$ cat config.mk
export PLATFORM = ihp-sg13g2
export DESIGN_NAME = hamming_tx_serializer
export DESIGN_NICKNAME = d
export VERILOG_FILES = /design/src/rtl/hamming_tx_serializer.sv
export SDC_FILE = /design/constraint.sdc
export NUM_CORES = 1
export LEC_CHECK = 0
export BUFFER_PORTS_ARGS = -buffer_cell sg13g2_buf_2
export CORE_ASPECT_RATIO = 0.7
export CORE_MARGIN = 25
export CORE_UTILIZATION = 25
export DETAILED_ROUTE_END_ITERATION = 6
export GPL_TIMING_DRIVEN = 0
export SLEW_MARGIN = 20
export SYNTH_ARGS = -nofsm -noshare
export SYNTH_HDL_FRONTEND = slang
export SYNTH_SLANG_ARGS = --single-unit
$ cat constraint.sdc
create_clock -name clk -period 1.1 [get_ports clk]
set_input_delay 0 -clock clk [delete_from_list [all_inputs] [get_ports clk]]
set_output_delay 0 -clock clk [all_outputs]
set_load 0.1 [all_outputs]
$ cat src/rtl/hamming_tx_serializer.sv
// -----------------------------------------------------------------------------
// hamming_tx_serializer
//
// Transmit stage for the Hamming(7,4) link. A 4-bit nibble is taken over a
// valid/ready handshake and encoded into a 7-bit codeword with even or odd
// parity. The codeword is then shifted out LSB first, one bit per cycle, with
// start/end-of-frame strobes. An optional run of idle cycles follows each
// codeword before another word can be accepted.
//
// Codeword layout x[6:0] = {d3, d2, d1, p4, d0, p2, p1}. This is bit-compatible
// with the team's Hamming(7,4) decoder.
//
// Parameters
//   GAP_CYCLES  idle cycles after each codeword (0..15). With 0, a new word
//               can be accepted during the last bit, so words go out back to
//               back with no bubble.
//
// Ports
//   clk         rising-edge clock
//   rst         synchronous active-high reset
//   select      parity polarity, 0 = even, 1 = odd (sampled at acceptance)
//   in_valid    in_data is valid
//   in_data     data nibble d[3:0]
//   in_ready    a word can be accepted this cycle
//   tx_bit      serial codeword bit
//   tx_valid    tx_bit is valid
//   tx_sof      high with bit 0 of each codeword
//   tx_eof      high with bit 6 of each codeword
//   cw_out      most recently accepted codeword
//   word_count  completed codewords, wraps 0xFFFF -> 0
// -----------------------------------------------------------------------------
module hamming_tx_serializer #(
    parameter int unsigned GAP_CYCLES = 0
) (
    input  logic        clk,
    input  logic        rst,
    input  logic        select,
    input  logic        in_valid,
    input  logic [3:0]  in_data,
    output logic        in_ready,
    output logic        tx_bit,
    output logic        tx_valid,
    output logic        tx_sof,
    output logic        tx_eof,
    output logic [6:0]  cw_out,
    output logic [15:0] word_count
);

    typedef enum logic [1:0] {
        IDLE  = 2'd0,
        SHIFT = 2'd1,
        GAP   = 2'd2
    } state_t;

    // Last value of the gap counter before returning to IDLE. Only meaningful
    // when GAP_CYCLES > 0; the GAP state is unreachable otherwise.
    localparam logic [3:0] GAP_LAST = (GAP_CYCLES == 0) ? 4'd0 : 4'(GAP_CYCLES - 1);

    state_t      state_reg, state_next;
    logic [6:0]  sr_reg, sr_next;
    logic [2:0]  bit_cnt_reg, bit_cnt_next;
    logic [3:0]  gap_cnt_reg, gap_cnt_next;
    logic [6:0]  cw_reg, cw_next;
    logic [15:0] word_count_reg, word_count_next;

    logic [6:0]  cw_new;

    // Odd parity inverts every parity bit so each syndrome group XORs to 1.
    always_comb begin
        cw_new    = '0;
        cw_new[2] = in_data[0];
        cw_new[4] = in_data[1];
        cw_new[5] = in_data[2];
        cw_new[6] = in_data[3];
        cw_new[0] = in_data[0] ^ in_data[1] ^ in_data[3] ^ select;
        cw_new[1] = in_data[0] ^ in_data[2] ^ in_data[3] ^ select;
        cw_new[3] = in_data[1] ^ in_data[2] ^ in_data[3] ^ select;
    end

    always_ff @(posedge clk) begin
        if (rst) begin
            state_reg      <= IDLE;
            sr_reg         <= '0;
            bit_cnt_reg    <= '0;
            gap_cnt_reg    <= '0;
            cw_reg         <= '0;
            word_count_reg <= '0;
        end else begin
            state_reg      <= state_next;
            sr_reg         <= sr_next;
            bit_cnt_reg    <= bit_cnt_next;
            gap_cnt_reg    <= gap_cnt_next;
            cw_reg         <= cw_next;
            word_count_reg <= word_count_next;
        end
    end

    always_comb begin
        state_next      = state_reg;
        sr_next         = sr_reg;
        bit_cnt_next    = bit_cnt_reg;
        gap_cnt_next    = gap_cnt_reg;
        cw_next         = cw_reg;
        word_count_next = word_count_reg;
        in_ready        = 1'b0;
        tx_valid        = 1'b0;
        tx_bit          = 1'b0;
        tx_sof          = 1'b0;
        tx_eof          = 1'b0;

        case (state_reg)
            IDLE: begin
                in_ready = 1'b1;
                if (in_valid) begin
                    sr_next      = cw_new;
                    cw_next      = cw_new;
                    bit_cnt_next = '0;
                    state_next   = SHIFT;
                end
            end

            SHIFT: begin
                tx_valid     = 1'b1;
                tx_bit       = sr_reg[0];
                tx_sof       = (bit_cnt_reg == 3'd0);
                tx_eof       = (bit_cnt_reg == 3'd6);
                sr_next      = {1'b0, sr_reg[6:1]};
                bit_cnt_next = bit_cnt_reg + 3'd1;
                if (bit_cnt_reg == 3'd6) begin
                    word_count_next = word_count_reg + 16'd1;
                    bit_cnt_next    = '0;
                    if (GAP_CYCLES > 0) begin
                        gap_cnt_next = '0;
                        state_next   = GAP;
                    end else begin
                        // Accepting during the eof cycle keeps the line busy
                        // with no idle bubble between codewords.
                        in_ready = 1'b1;
                        if (in_valid) begin
                            sr_next    = cw_new;
                            cw_next    = cw_new;
                            state_next = SHIFT;
                        end else begin
                            state_next = IDLE;
                        end
                    end
                end
            end

            GAP: begin
                gap_cnt_next = gap_cnt_reg + 4'd1;
                if (gap_cnt_reg == GAP_LAST) begin
                    gap_cnt_next = '0;
                    state_next   = IDLE;
                end
            end

            default: begin
                state_next = IDLE;
            end
        endcase
    end

    assign cw_out     = cw_reg;
    assign word_count = word_count_reg;

endmodule

After elaboration in Yosys (flattened, before gate mapping)
Cells that the tools add are included.
Operators by class
  add/sub/neg operators: 3
  eq/ne operators: 6
  mux-type cells: 22
  bitwise logic cells: 9
  reduce and logical (&&, ||, !) cells: 8
Operator list (count)
  7-bit 2-to-1 mux: 5
  7-bit case mux with 2 select lines: 2
  16-bit by 1-bit adder with 16-bit output, second input constant: 1
  1-bit bitwise XOR: 9
  1-bit 2-to-1 mux: 6
  2-bit 2-to-1 mux: 3
  3-bit 2-to-1 mux: 2
  2-bit != test, second input constant: 3
  2-bit case mux with 3 select lines: 1
  3-bit case mux with 2 select lines: 1
  2-bit AND reduction: 3
  4-bit by 1-bit adder with 4-bit output, second input constant: 1
  4-bit zero test: 1
  4-bit 2-to-1 mux: 1
  3-bit by 1-bit adder with 3-bit output, second input constant: 1
  3-bit equality test, second input constant: 1
  3-bit zero test: 1
  3-bit AND reduction: 1
  2-bit by 1-bit equality test with 1-bit output, second input constant: 1
  2-bit equality test, second input constant: 1
  2-bit zero test: 1
  1-bit case mux with 2 select lines: 1
  2-bit nonzero test: 1
Word-level totals
  register bits: 39
  bits of input ports: 8
  output and inout port bits: 28
  logic and storage cells: 54

Longest topological paths before layout
Gate-level depths: netlist of run 1.
  word-level depth: 6
  mapped depth: 6

Worst setup path before layout of run 1
Ideal clock, no wire load.
  kind: reg-to-output
  from: register state_reg[0]
  to: output port tx_sof
  data arrival time: 1.926 ns
  slack: -0.826 ns
  cell stages (with the launch flop): 3
  cells stage by stage: dfrbpq_1 inv_1 nor4_1
On the way
  word-level cells in the longest chain between the ends: 2
Ends and longest elaborated chain
  start, declared: RTL line 59  | state_t state_reg, state_next;
  start signal, assigned: RTL line 89  | state_reg <= state_next;
  2-bit by 1-bit equality test with 1-bit output: RTL line 111  | case (state_reg)
  1-bit 2-to-1 mux: RTL line 111
  end, declared: RTL line 43  | output logic tx_sof,
No other way between the ends.

Final worst setup path of run 1
  from: register bit_cnt_reg[0]
  to: register word_count_reg[15], in the netlist word_count[15]
On the way
  word-level cells in the longest chain between the ends: 2
Ends and longest elaborated chain
  start, declared: RTL line 61  | logic [2:0] bit_cnt_reg, bit_cnt_next;
  start signal, assigned: RTL line 91  | bit_cnt_reg <= bit_cnt_next;
  3-bit equality test: RTL line 129  | if (bit_cnt_reg == 3'd6) begin
  2-bit AND reduction (no line)
  end signal, assigned: RTL line 94  | word_count_reg <= word_count_next;
  end, declared: RTL line 64  | logic [15:0] word_count_reg, word_count_next;
No other way between the ends.
A chain may end at the register's enable or synchronous reset.

==> flow_metrics.env, run 1 <==
export IMPL_first_iter_violations=78
export IMPL_final_design_area_no_fill_mm2=0.00445
export IMPL_cp_max_fo=4
export IMPL_startpoint="bit_cnt_reg[0]$_SDFFE_PP0P_"
export IMPL_synth_xor_area_share_pct=6.44
export IMPL_cts_tree="built"
export IMPL_ios=36
export IMPL_startpoint_type="flop"
export IMPL_synth_top_cell_area_share_pct=52.8
export IMPL_worst_ir_drop_vdd_v=0.00637
export IMPL_layout_nets=311
export IMPL_path_delay_family="simple AND/OR/NAND/NOR gates"
export IMPL_tightest_slew_ps=261
export IMPL_syn_avg_cell_area_um2=16.5
export IMPL_report_final_slew_viol_count=0
export IMPL_path_buf_inv=2
export IMPL_chipWidth_um=184
export IMPL_grt_first_pass_wirelength_um=10200
export IMPL_fmax_mhz=876
export IMPL_synth_compound_area_share_pct=12.4
export IMPL_final_antenna_net_count=0
export IMPL_crit_slowest_cell="or4_1"
export IMPL_place_inst=266
export IMPL_critPathMaxStageDelay_ps=240
export IMPL_htreeDepth=3
export IMPL_synth_area_leaders="dfrbpq_1 (53%), xnor2_1 (5.5%), a21oi_1 (5.5%)"
export IMPL_num_antenna_cells=0
export IMPL_syn_inst=191
export IMPL_core_mm2=0.0121
export IMPL_clk_pin_slew_ps=40
export IMPL_final_period_utilization_pct=104
export IMPL_largest_reg_flops=16
export IMPL_hold_path_startpoint="rst"
export IMPL_synthSimpleGateAreaFrac_pct=21.7
export IMPL_cellLeakagePower_uw=0.499
export IMPL_synth_most_common_cell="dfrbpq_1"
export IMPL_die_height_um=144
export IMPL_hold_path_class="in2reg"
export IMPL_ys_seq_elements=34
export IMPL_synthesis_area_mm2=0.00316
export IMPL_grt_max_degree=9
export IMPL_yosysUniqueCellTypes=28
export IMPL_syn2layout_area_growth_pct=41.2
export IMPL_crit_arrival_ps=1250
export IMPL_worstSetupEndpointType="flop"
export IMPL_drt_total_wl_um=6730
export IMPL_ys_flop_type="dfrbpq_1"
export IMPL_finalHoldViolations=0
export IMPL_finalClockSkew_ps=3.54
export IMPL_crit_required_ps=1210
export IMPL_path_class="reg2reg"
export IMPL_numCtsBuffers=9
export IMPL_start_util_pct=26.1
export IMPL_rrSetupSlack_ps=-40
export IMPL_gp_congestion=0.505
export IMPL_synth_mux_area_share_pct=2.30
export IMPL_num_tap_cells=0
export IMPL_portBuffers=35
export IMPL_clockRootBuffer="buf_4"
export IMPL_finalWorstSetupSlack_ps=-41.2
export IMPL_relSlewSlack_pct=89.6
export IMPL_dp_hpwl_um=5110
export IMPL_drc=0
export IMPL_first_pass_iters=4
export IMPL_antenna_found_initial=0
export IMPL_rsz0062_at_grt="yes"
export IMPL_reg2reg_from="bit_cnt_reg[0]$_SDFFE_PP0P_"
export IMPL_drive_gt1_share_pct=28.7
export IMPL_outcome="complete, but fails checks"
export IMPL_dr_total_vias=1580
export IMPL_cap_violations=0
export IMPL_routedWlPerCell_um=21.9
export IMPL_finalSetupViolCount=8
export IMPL_nFillCells=796
export IMPL_fin_crit_ps=1140
export IMPL_postPlaceCellArea_mm2=0.00389
export IMPL_crit_chain="nand3b_1 > or4_1 > buf_8 > buf_1 > nor4_2 > mux2_1"
export IMPL_violations="negative setup slack"
export IMPL_rows=24
export IMPL_worstSkewPairLatency_ps=220
export IMPL_grt_pass1_vias=1616
export IMPL_grt_total_usage_pct=3.54
export IMPL_synth_comb_area_leader="simple AND/OR/NAND/NOR gates"
export IMPL_drv_fanout=0
export IMPL_clockBufferDepth=2
export IMPL_vias_per_cell=5.15
export IMPL_yosysWarnings=1
export IMPL_fin_setup_tns_ps=-169
export IMPL_holdWs_ps=14.5
export IMPL_ys_seq_area_share_pct=52.8
export IMPL_die_area_mm2=0.0265
export IMPL_cts_sinks=34
export IMPL_finalNonFillerCells=307
export IMPL_grt_ovfl_total=0
export IMPL_synth_largest_area_cell="dfrbpq_1"
export IMPL_p_per_area_mw_per_mm2=601
export IMPL_ys_top_cells_by_count="dfrbpq_1 (34), nor2_1 (22), a21oi_1 (19)"
-- final timing paths --
check / end / cells past startpoint
setup / recovery: word_count[15]$_SDFFE_PP0P_ / 6
setup reg to reg: word_count[15]$_SDFFE_PP0P_ / 6
hold / removal: word_count[13]$_SDFFE_PP0P_ / 3
hold reg to reg: cw_out[3]$_SDFFE_PP0P_ / 2
-- cell families after synthesis --
logic type,Yosys count
xor+xnor,14
other cells,1
mux,4
simple gates,78
compound gates,41
buf+inv,19
flops,34
-- report_power, final --
group,switching (uW),internal (uW)
clock network,306,316
logic,207,109
registers,13.8,1730
total,527,2150
-- cells in the final DEF, fill, tap and decap left out, types with 3 or more instances in the layout --
cell           count
nor3_2             3
dfrbpq_2          16
nand2_1           15
a22oi_1            4
buf_8              7
or3_1              5
buf_2             37
and2_1             4
mux2_1             4
o21ai_1           15
xnor2_1           12
tiehi             34
or2_1              3
buf_4             12
nor2_1            21
nand2_2            3
nor2b_1            4
nor3_1             4
inv_1             15
dfrbpq_1          18
nor4_2             3
a21oi_1           18
dlygate4sd3_1      4
nand3_1            6
buf_1             24
-- through the flow --
stage	util [%]	worst slack (ps)	total power, uW
6_report	36.8	-41.2	2680
5_1_grt	36.8	-92.7	2790
4_1_cts	35.9	-42.7	2690
3_5_place_dp	32.1	-283	2030
3_3_place_gp	31.7	-87.8	2030
2_1_floorplan	-	-111	1960
-- worst min-delay path, stage by stage --
cell,delay [ps]
buf_2,70
nor2b_1,30
mux2_1,100
-- repair_timing --
item | CTS | global route
resized for setup | 16 | 11
setup buffers | 16 | 7
pin swaps | 6 | 7
endpoints found under the setup margin | 29 | 28
endpoints found under the hold margin | 5 | 0
hold buffers | 4 | 0
-- per-layer routing --
metal	vias up	global-route usage, %	wire length (um)
Metal5	-	0	0
Metal3	15	6.02	3090
Metal4	0	0	46
Metal2	699	8.42	3600
Metal1	866	-	-
-- final cells by class --
class	instances	area [um2]	share of cell area (%)
buffer	8	145	3.26
clock buffer	9	131	2.93
clock inverter	6	32.7	0.733
inverter	10	56.2	1.26
multi-input combinational	137	1420	31.9
sequential	34	1690	38.0
tie	34	247	5.54
timing repair buffer	69	729	16.4
No activity file was read; power rests on OpenSTA's default activity.
==> run 2: changes to the inputs <==
--- a/config.mk
+++ b/config.mk
@@ -10,6 +10,7 @@
 export CORE_MARGIN = 25
 export CORE_UTILIZATION = 25
 export DETAILED_ROUTE_END_ITERATION = 6
+export GPL_ROUTABILITY_DRIVEN = 0
 export GPL_TIMING_DRIVEN = 0
 export SLEW_MARGIN = 20
 export SYNTH_ARGS = -nofsm -noshare
==> constraint.sdc (replaced) <==
create_clock -name clk -period 0.91 [get_ports clk]
set_input_delay 0 -clock clk [delete_from_list [all_inputs] [get_ports clk]]
set_output_delay 0 -clock clk [all_outputs]
set_load 0.1 [all_outputs]
==> flow_metrics.env, run 2 (synthesis gave the netlist of run 1 again) <==
export IMPL_holdWs_ps=23.4
export IMPL_place_inst=266
export IMPL_cap_violations=0
export IMPL_clockBufferDepth=2
export IMPL_final_period_utilization_pct=126
export IMPL_final_antenna_net_count=0
export IMPL_p_sw_uw=664
export IMPL_mostFrequentLayoutCell="buf_2"
export IMPL_finalHoldViolations=0
export IMPL_clockRootBuffer="buf_4"
export IMPL_routedWlPerCell_um=21.8
export IMPL_finalNonFillerCells=319
export IMPL_p_int_uw=2650
export IMPL_seq_power_share_pct=63.6
export IMPL_power_share_clock_pct=23.3
export IMPL_htreeDepth=3
export IMPL_num_antenna_cells=0
export IMPL_crit_arrival_ps=1240
export IMPL_antenna_found_initial=0
export IMPL_layout_nets=322
export IMPL_grt_first_pass_wirelength_um=10300
export IMPL_mostFrequentLayoutCells="buf_2 (41), tiehi (34), buf_1 (24)"
export IMPL_syn2layout_area_growth_pct=53.9
export IMPL_finalWorstSetupSlack_ps=-233
export IMPL_dr_total_vias=1603
export IMPL_fmax_mhz=875
export IMPL_first_iter_violations=89
export IMPL_grt_pass1_vias=1646
export IMPL_drv_fanout=0
export IMPL_tightest_slew_ps=243
export IMPL_finalClockSkew_ps=4.01
export IMPL_outcome="complete, but fails checks"
export IMPL_first_pass_iters=4
export IMPL_drive_gt1_share_pct=36.1
export IMPL_fin_crit_ps=1140
export IMPL_grt_ovfl_total=0
export IMPL_drc=0
export IMPL_rsz0062_at_grt="yes"
export IMPL_startpoint_type="flop"
export IMPL_grt_max_degree=9
export IMPL_core_mm2=0.0121
export IMPL_dp_hpwl_um=4910
export IMPL_grt_total_usage_pct=3.60
export IMPL_drt_total_wl_um=6950
export IMPL_p_comb_share_pct=13.2
export IMPL_vias_per_cell=5.03
export IMPL_worstSetupEndpointType="flop"
export IMPL_metal2_length_um=3760
export IMPL_wl_metal3_um=3100
export IMPL_worstSkewPairLatency_ps=230
export IMPL_chipWidth_um=184
export IMPL_worst_ir_drop_vdd_v=0.00679
export IMPL_rows=24
export IMPL_cp_max_fo=7
export IMPL_cts_sinks=34
export IMPL_portBuffers=35
export IMPL_start_util_pct=26.1
export IMPL_numCtsBuffers=9
export IMPL_hold_path_class="in2reg"
export IMPL_report_final_slew_viol_count=0
export IMPL_die_area_mm2=0.0265
export IMPL_die_height_um=144
export IMPL_relSlewSlack_pct=90.3
export IMPL_ios=36
export IMPL_cts_tree="built"
export IMPL_multi_input_area_mm2=0.00150
export IMPL_p_sw_share_pct=20.0
export IMPL_num_tap_cells=0
export IMPL_violations="negative setup slack"
export IMPL_crit_required_ps=1010
export IMPL_p_per_area_mw_per_mm2=682
export IMPL_largest_reg_flops=16
export IMPL_regArea_mm2=0.00169
export IMPL_cellLeakagePower_uw=0.486
export IMPL_clk_pin_slew_ps=40
export IMPL_finalSetupViolCount=35
export IMPL_nFillCells=750
export IMPL_metal4_length_um=89
export IMPL_path_class="reg2reg"
## run 2: stage by stage
stage / instance area, um2 / util, % / setup TNS [ps] / power (uW) / setup WS, ps
after global placement: 3840 / 31.7 / -5210 / 2450 / -285
after detailed placement: 3890 / 32.1 / -8420 / 2460 / -458
after floorplan: 3520 / - / -3460 / 2370 / -301
after CTS: 4590 / 37.9 / -4120 / 3310 / -241
after global routing: 4860 / 40.1 / -8120 / 3450 / -286
final: 4860 / 40.1 / -5610 / 3310 / -233
## run 2: area by class of cell
class | count | area share, %
Buffer | 8 | 3.48
Sequential cell | 34 | 34.9
Tie cell | 34 | 5.08
Clock inverter | 6 | 0.673
Inverter | 10 | 1.38
Timing Repair Buffer | 80 | 20.9
Multi-Input combinational cell | 137 | 30.8
Clock buffer | 10 | 2.84
## run 2: repair_timing
item | CTS | global route
pin swaps | 20 | 20
endpoints found under the hold margin | 5 | 1
setup endpoints to repair | 36 | 37
setup buffers | 26 | 9
hold buffers | 4 | 1
resized for setup | 40 | 27
## run 2: per-layer routing
layer | global-route usage, % | vias up | part of all wire, %
Metal1 | - | 897 | -
Metal2 | 8.53 | 692 | 54
Metal3 | 6.15 | 14 | 45
Metal4 | 0 | 0 | 1.3
Metal5 | 0 | - | 0
## run 2: path summary, 6_finish.rpt
path                               startpoint                    endpoint  slack [ps]  cells past startpoint
setup / recovery  bit_cnt_reg[0]$_SDFFE_PP0P_  word_count[3]$_SDFFE_PP0P_        -230                     10
hold / removal                       in_valid      sr_reg[6]$_SDFFE_PP0P_          20                      4
setup reg to reg  bit_cnt_reg[0]$_SDFFE_PP0P_  word_count[3]$_SDFFE_PP0P_        -230                     10
hold reg to reg        cw_out[3]$_SDFFE_PP0P_      cw_out[3]$_SDFFE_PP0P_         290                      2
## run 2: power by group through the flow
stage	Sequential [uW]	Clock [uW]	Combinational (uW)
4_1_cts	2110	798	403
5_1_grt	2110	875	470
3_5_place_dp	2130	0	324
2_1_floorplan	2210	0	163
3_3_place_gp	2130	0	318
6_report	2110	771	437
## run 2: critical path: stages, from the launching register on
cell	delay, ps
dfrbpq_2	190
nand3b_1	120
buf_1	90
buf_2	90
buf_8	80
buf_16	70
buf_4	70
buf_8	70
nor3_2	70
xnor2_1	80
nor2_1	80
==> run 3: changes to the inputs <==
--- a/config.mk
+++ b/config.mk
@@ -8,11 +8,13 @@
 export BUFFER_PORTS_ARGS = -buffer_cell sg13g2_buf_2
 export CORE_ASPECT_RATIO = 0.7
 export CORE_MARGIN = 25
-export CORE_UTILIZATION = 25
+export CORE_UTILIZATION = 50
 export DETAILED_ROUTE_END_ITERATION = 6
 export GPL_ROUTABILITY_DRIVEN = 0
 export GPL_TIMING_DRIVEN = 0
-export SLEW_MARGIN = 20
+export PLACE_DENSITY = 0.77
+export RECOVER_POWER = 50
+export SLEW_MARGIN = 25
 export SYNTH_ARGS = -nofsm -noshare
 export SYNTH_HDL_FRONTEND = slang
 export SYNTH_SLANG_ARGS = --single-unit
==> flow_metrics.env, run 3 (synthesis gave the netlist of run 1 again) <==
export IMPL_clockRootBuffer="buf_4"
export IMPL_finalClockSkew_ps=11.3
export IMPL_crit_required_ps=1000
export IMPL_crit_arrival_ps=1260
export IMPL_core_mm2=0.00605
export IMPL_final_core_util_pct=81.1
export IMPL_startpoint_type="flop"
export IMPL_largest_reg_flops=16
export IMPL_numCtsBuffers=9
export IMPL_die_area_mm2=0.0169
export IMPL_rows=17
export IMPL_grt_first_pass_wirelength_um=11400
export IMPL_metal4_length_um=383
export IMPL_grt_ovfl_total=0
export IMPL_num_tap_cells=0
export IMPL_ios=36
export IMPL_clk_pin_slew_ps=50
export IMPL_cp_max_fo=8
export IMPL_finalSetupViolCount=37
export IMPL_mostFrequentLayoutCell="buf_1"
export IMPL_dp_hpwl_um=4870
export IMPL_mostFrequentLayoutCells="buf_1 (35), tiehi (34), buf_2 (31)"
export IMPL_drive_gt1_share_pct=33.7
export IMPL_hold_path_class="in2reg"
export IMPL_grt_pass1_vias=1815
export IMPL_seq_power_share_pct=62.6
export IMPL_wl_metal3_um=3150
export IMPL_antenna_found_initial=0
export IMPL_postPlaceCellArea_mm2=0.00389
export IMPL_finalWorstSetupSlack_ps=-256
export IMPL_vias_per_cell=5.61
export IMPL_num_antenna_cells=0
export IMPL_dr_total_vias=1812
export IMPL_violations="negative setup slack"
export IMPL_tightest_slew_ps=434
export IMPL_fmax_mhz=857
export IMPL_final_design_area_no_fill_mm2=0.00490
export IMPL_portBuffers=35
export IMPL_first_pass_iters=4
export IMPL_grt_total_usage_pct=6.00
export IMPL_htreeDepth=3
export IMPL_rsz0062_at_grt="yes"
export IMPL_drc=0
export IMPL_start_util_pct=52.2
export IMPL_first_iter_violations=165
export IMPL_routedWlPerCell_um=24.6
export IMPL_syn2layout_area_growth_pct=55.4
export IMPL_path_class="reg2reg"
export IMPL_worstSkewPairLatency_ps=230
export IMPL_nFillCells=246
export IMPL_worstSetupEndpointType="flop"
export IMPL_p_sw_uw=704
export IMPL_fin_crit_ps=1170
export IMPL_p_int_uw=2670
export IMPL_drt_total_wl_um=7950
export IMPL_finalHoldViolations=0
export IMPL_die_height_um=116
export IMPL_worst_ir_drop_vdd_v=0.00816
export IMPL_p_sw_share_pct=20.9
export IMPL_relSlewSlack_pct=82.7
export IMPL_grt_max_degree=9
export IMPL_cts_tree="built"
export IMPL_outcome="complete, but fails checks"
export IMPL_cellLeakagePower_uw=0.110
export IMPL_p_comb_share_pct=14.0
export IMPL_cts_sinks=34
export IMPL_final_antenna_net_count=0
export IMPL_p_per_area_mw_per_mm2=687
export IMPL_chipWidth_um=145
export IMPL_final_period_utilization_pct=128
export IMPL_drv_fanout=0
export IMPL_clockBufferDepth=2
export IMPL_power_share_clock_pct=23.4
export IMPL_report_final_slew_viol_count=0
export IMPL_layout_nets=326
export IMPL_metal2_length_um=4420
export IMPL_cap_violations=0
run 3: changes by cell type in the layout (fill, tap and decap cells not counted), sizes merged:
cell / change
buf: +4
run 3: area by class of cell:
cell class | instances | area [um2] | area share (%)
Clock buffer | 10 | 138 | 2.81
Clock inverter | 6 | 32.7 | 0.666
Multi-Input combinational cell | 137 | 1500 | 30.7
Inverter | 10 | 67.1 | 1.37
Buffer | 9 | 192 | 3.92
Sequential cell | 34 | 1690 | 34.6
Timing Repair Buffer | 83 | 1030 | 20.9
Tie cell | 34 | 247 | 5.03
run 3: per-layer routing:
layer	vias to the layer above	track usage (%)	share of wire, %
Metal5	-	0	0.063
Metal4	2	0.134	4.8
Metal3	70	9.17	40
Metal2	836	15.5	56
Metal1	904	-	-
run 3: stage by stage:
stage	setup TNS (ps)	std cells	power, uW	hold WS, ps	setup slack [ps]
6_report	-5840	323	3370	16.4	-256
5_1_grt	-7640	323	3480	9.58	-310
2_1_floorplan	-3460	224	2370	106	-301
3_5_place_dp	-6260	266	2460	221	-447
3_3_place_gp	-4120	259	2450	217	-242
4_1_cts	-3610	313	3310	2.41	-245
run 3: path summary, 6_finish.rpt:
| path | slack, ps | to | cells after the start | from |
|---|---|---|---|---|
| max reg2reg | -260 | word_count[9]$_SDFFE_PP0P_ | 7 | word_count[2]$_SDFFE_PP0P_ |
| min | 20 | cw_out[4]$_SDFFE_PP0P_ | 3 | rst |
| max | -260 | word_count[9]$_SDFFE_PP0P_ | 7 | word_count[2]$_SDFFE_PP0P_ |
| min reg2reg | 300 | cw_out[2]$_SDFFE_PP0P_ | 2 | cw_out[2]$_SDFFE_PP0P_ |
run 3: timing repair:
item,4_1_cts,5_1_grt
setup buffers,27,11
setup endpoints to repair,37,38
hold buffers,4,1
resized for setup,51,23
hold endpoints to repair,5,1
gates cloned,0,0
pin swaps,33,12
run 3: worst max-delay path, cell delays in order, from the launching register on:
cell,delay (ps)
dfrbpq_2,190
nand3_1,110
or4_1,260
buf_8,100
buf_16,70
buf_16,70
or3_1,150
a21oi_2,80
run 3: power by group through the flow:
stage / registers [uW] / logic (uW) / clock network (uW)
after floorplan: 2210 / 163 / 0
after global placement: 2130 / 316 / 0
after detailed placement: 2140 / 325 / 0
after CTS: 2110 / 408 / 789
after global routing: 2110 / 500 / 865
final: 2110 / 473 / 788
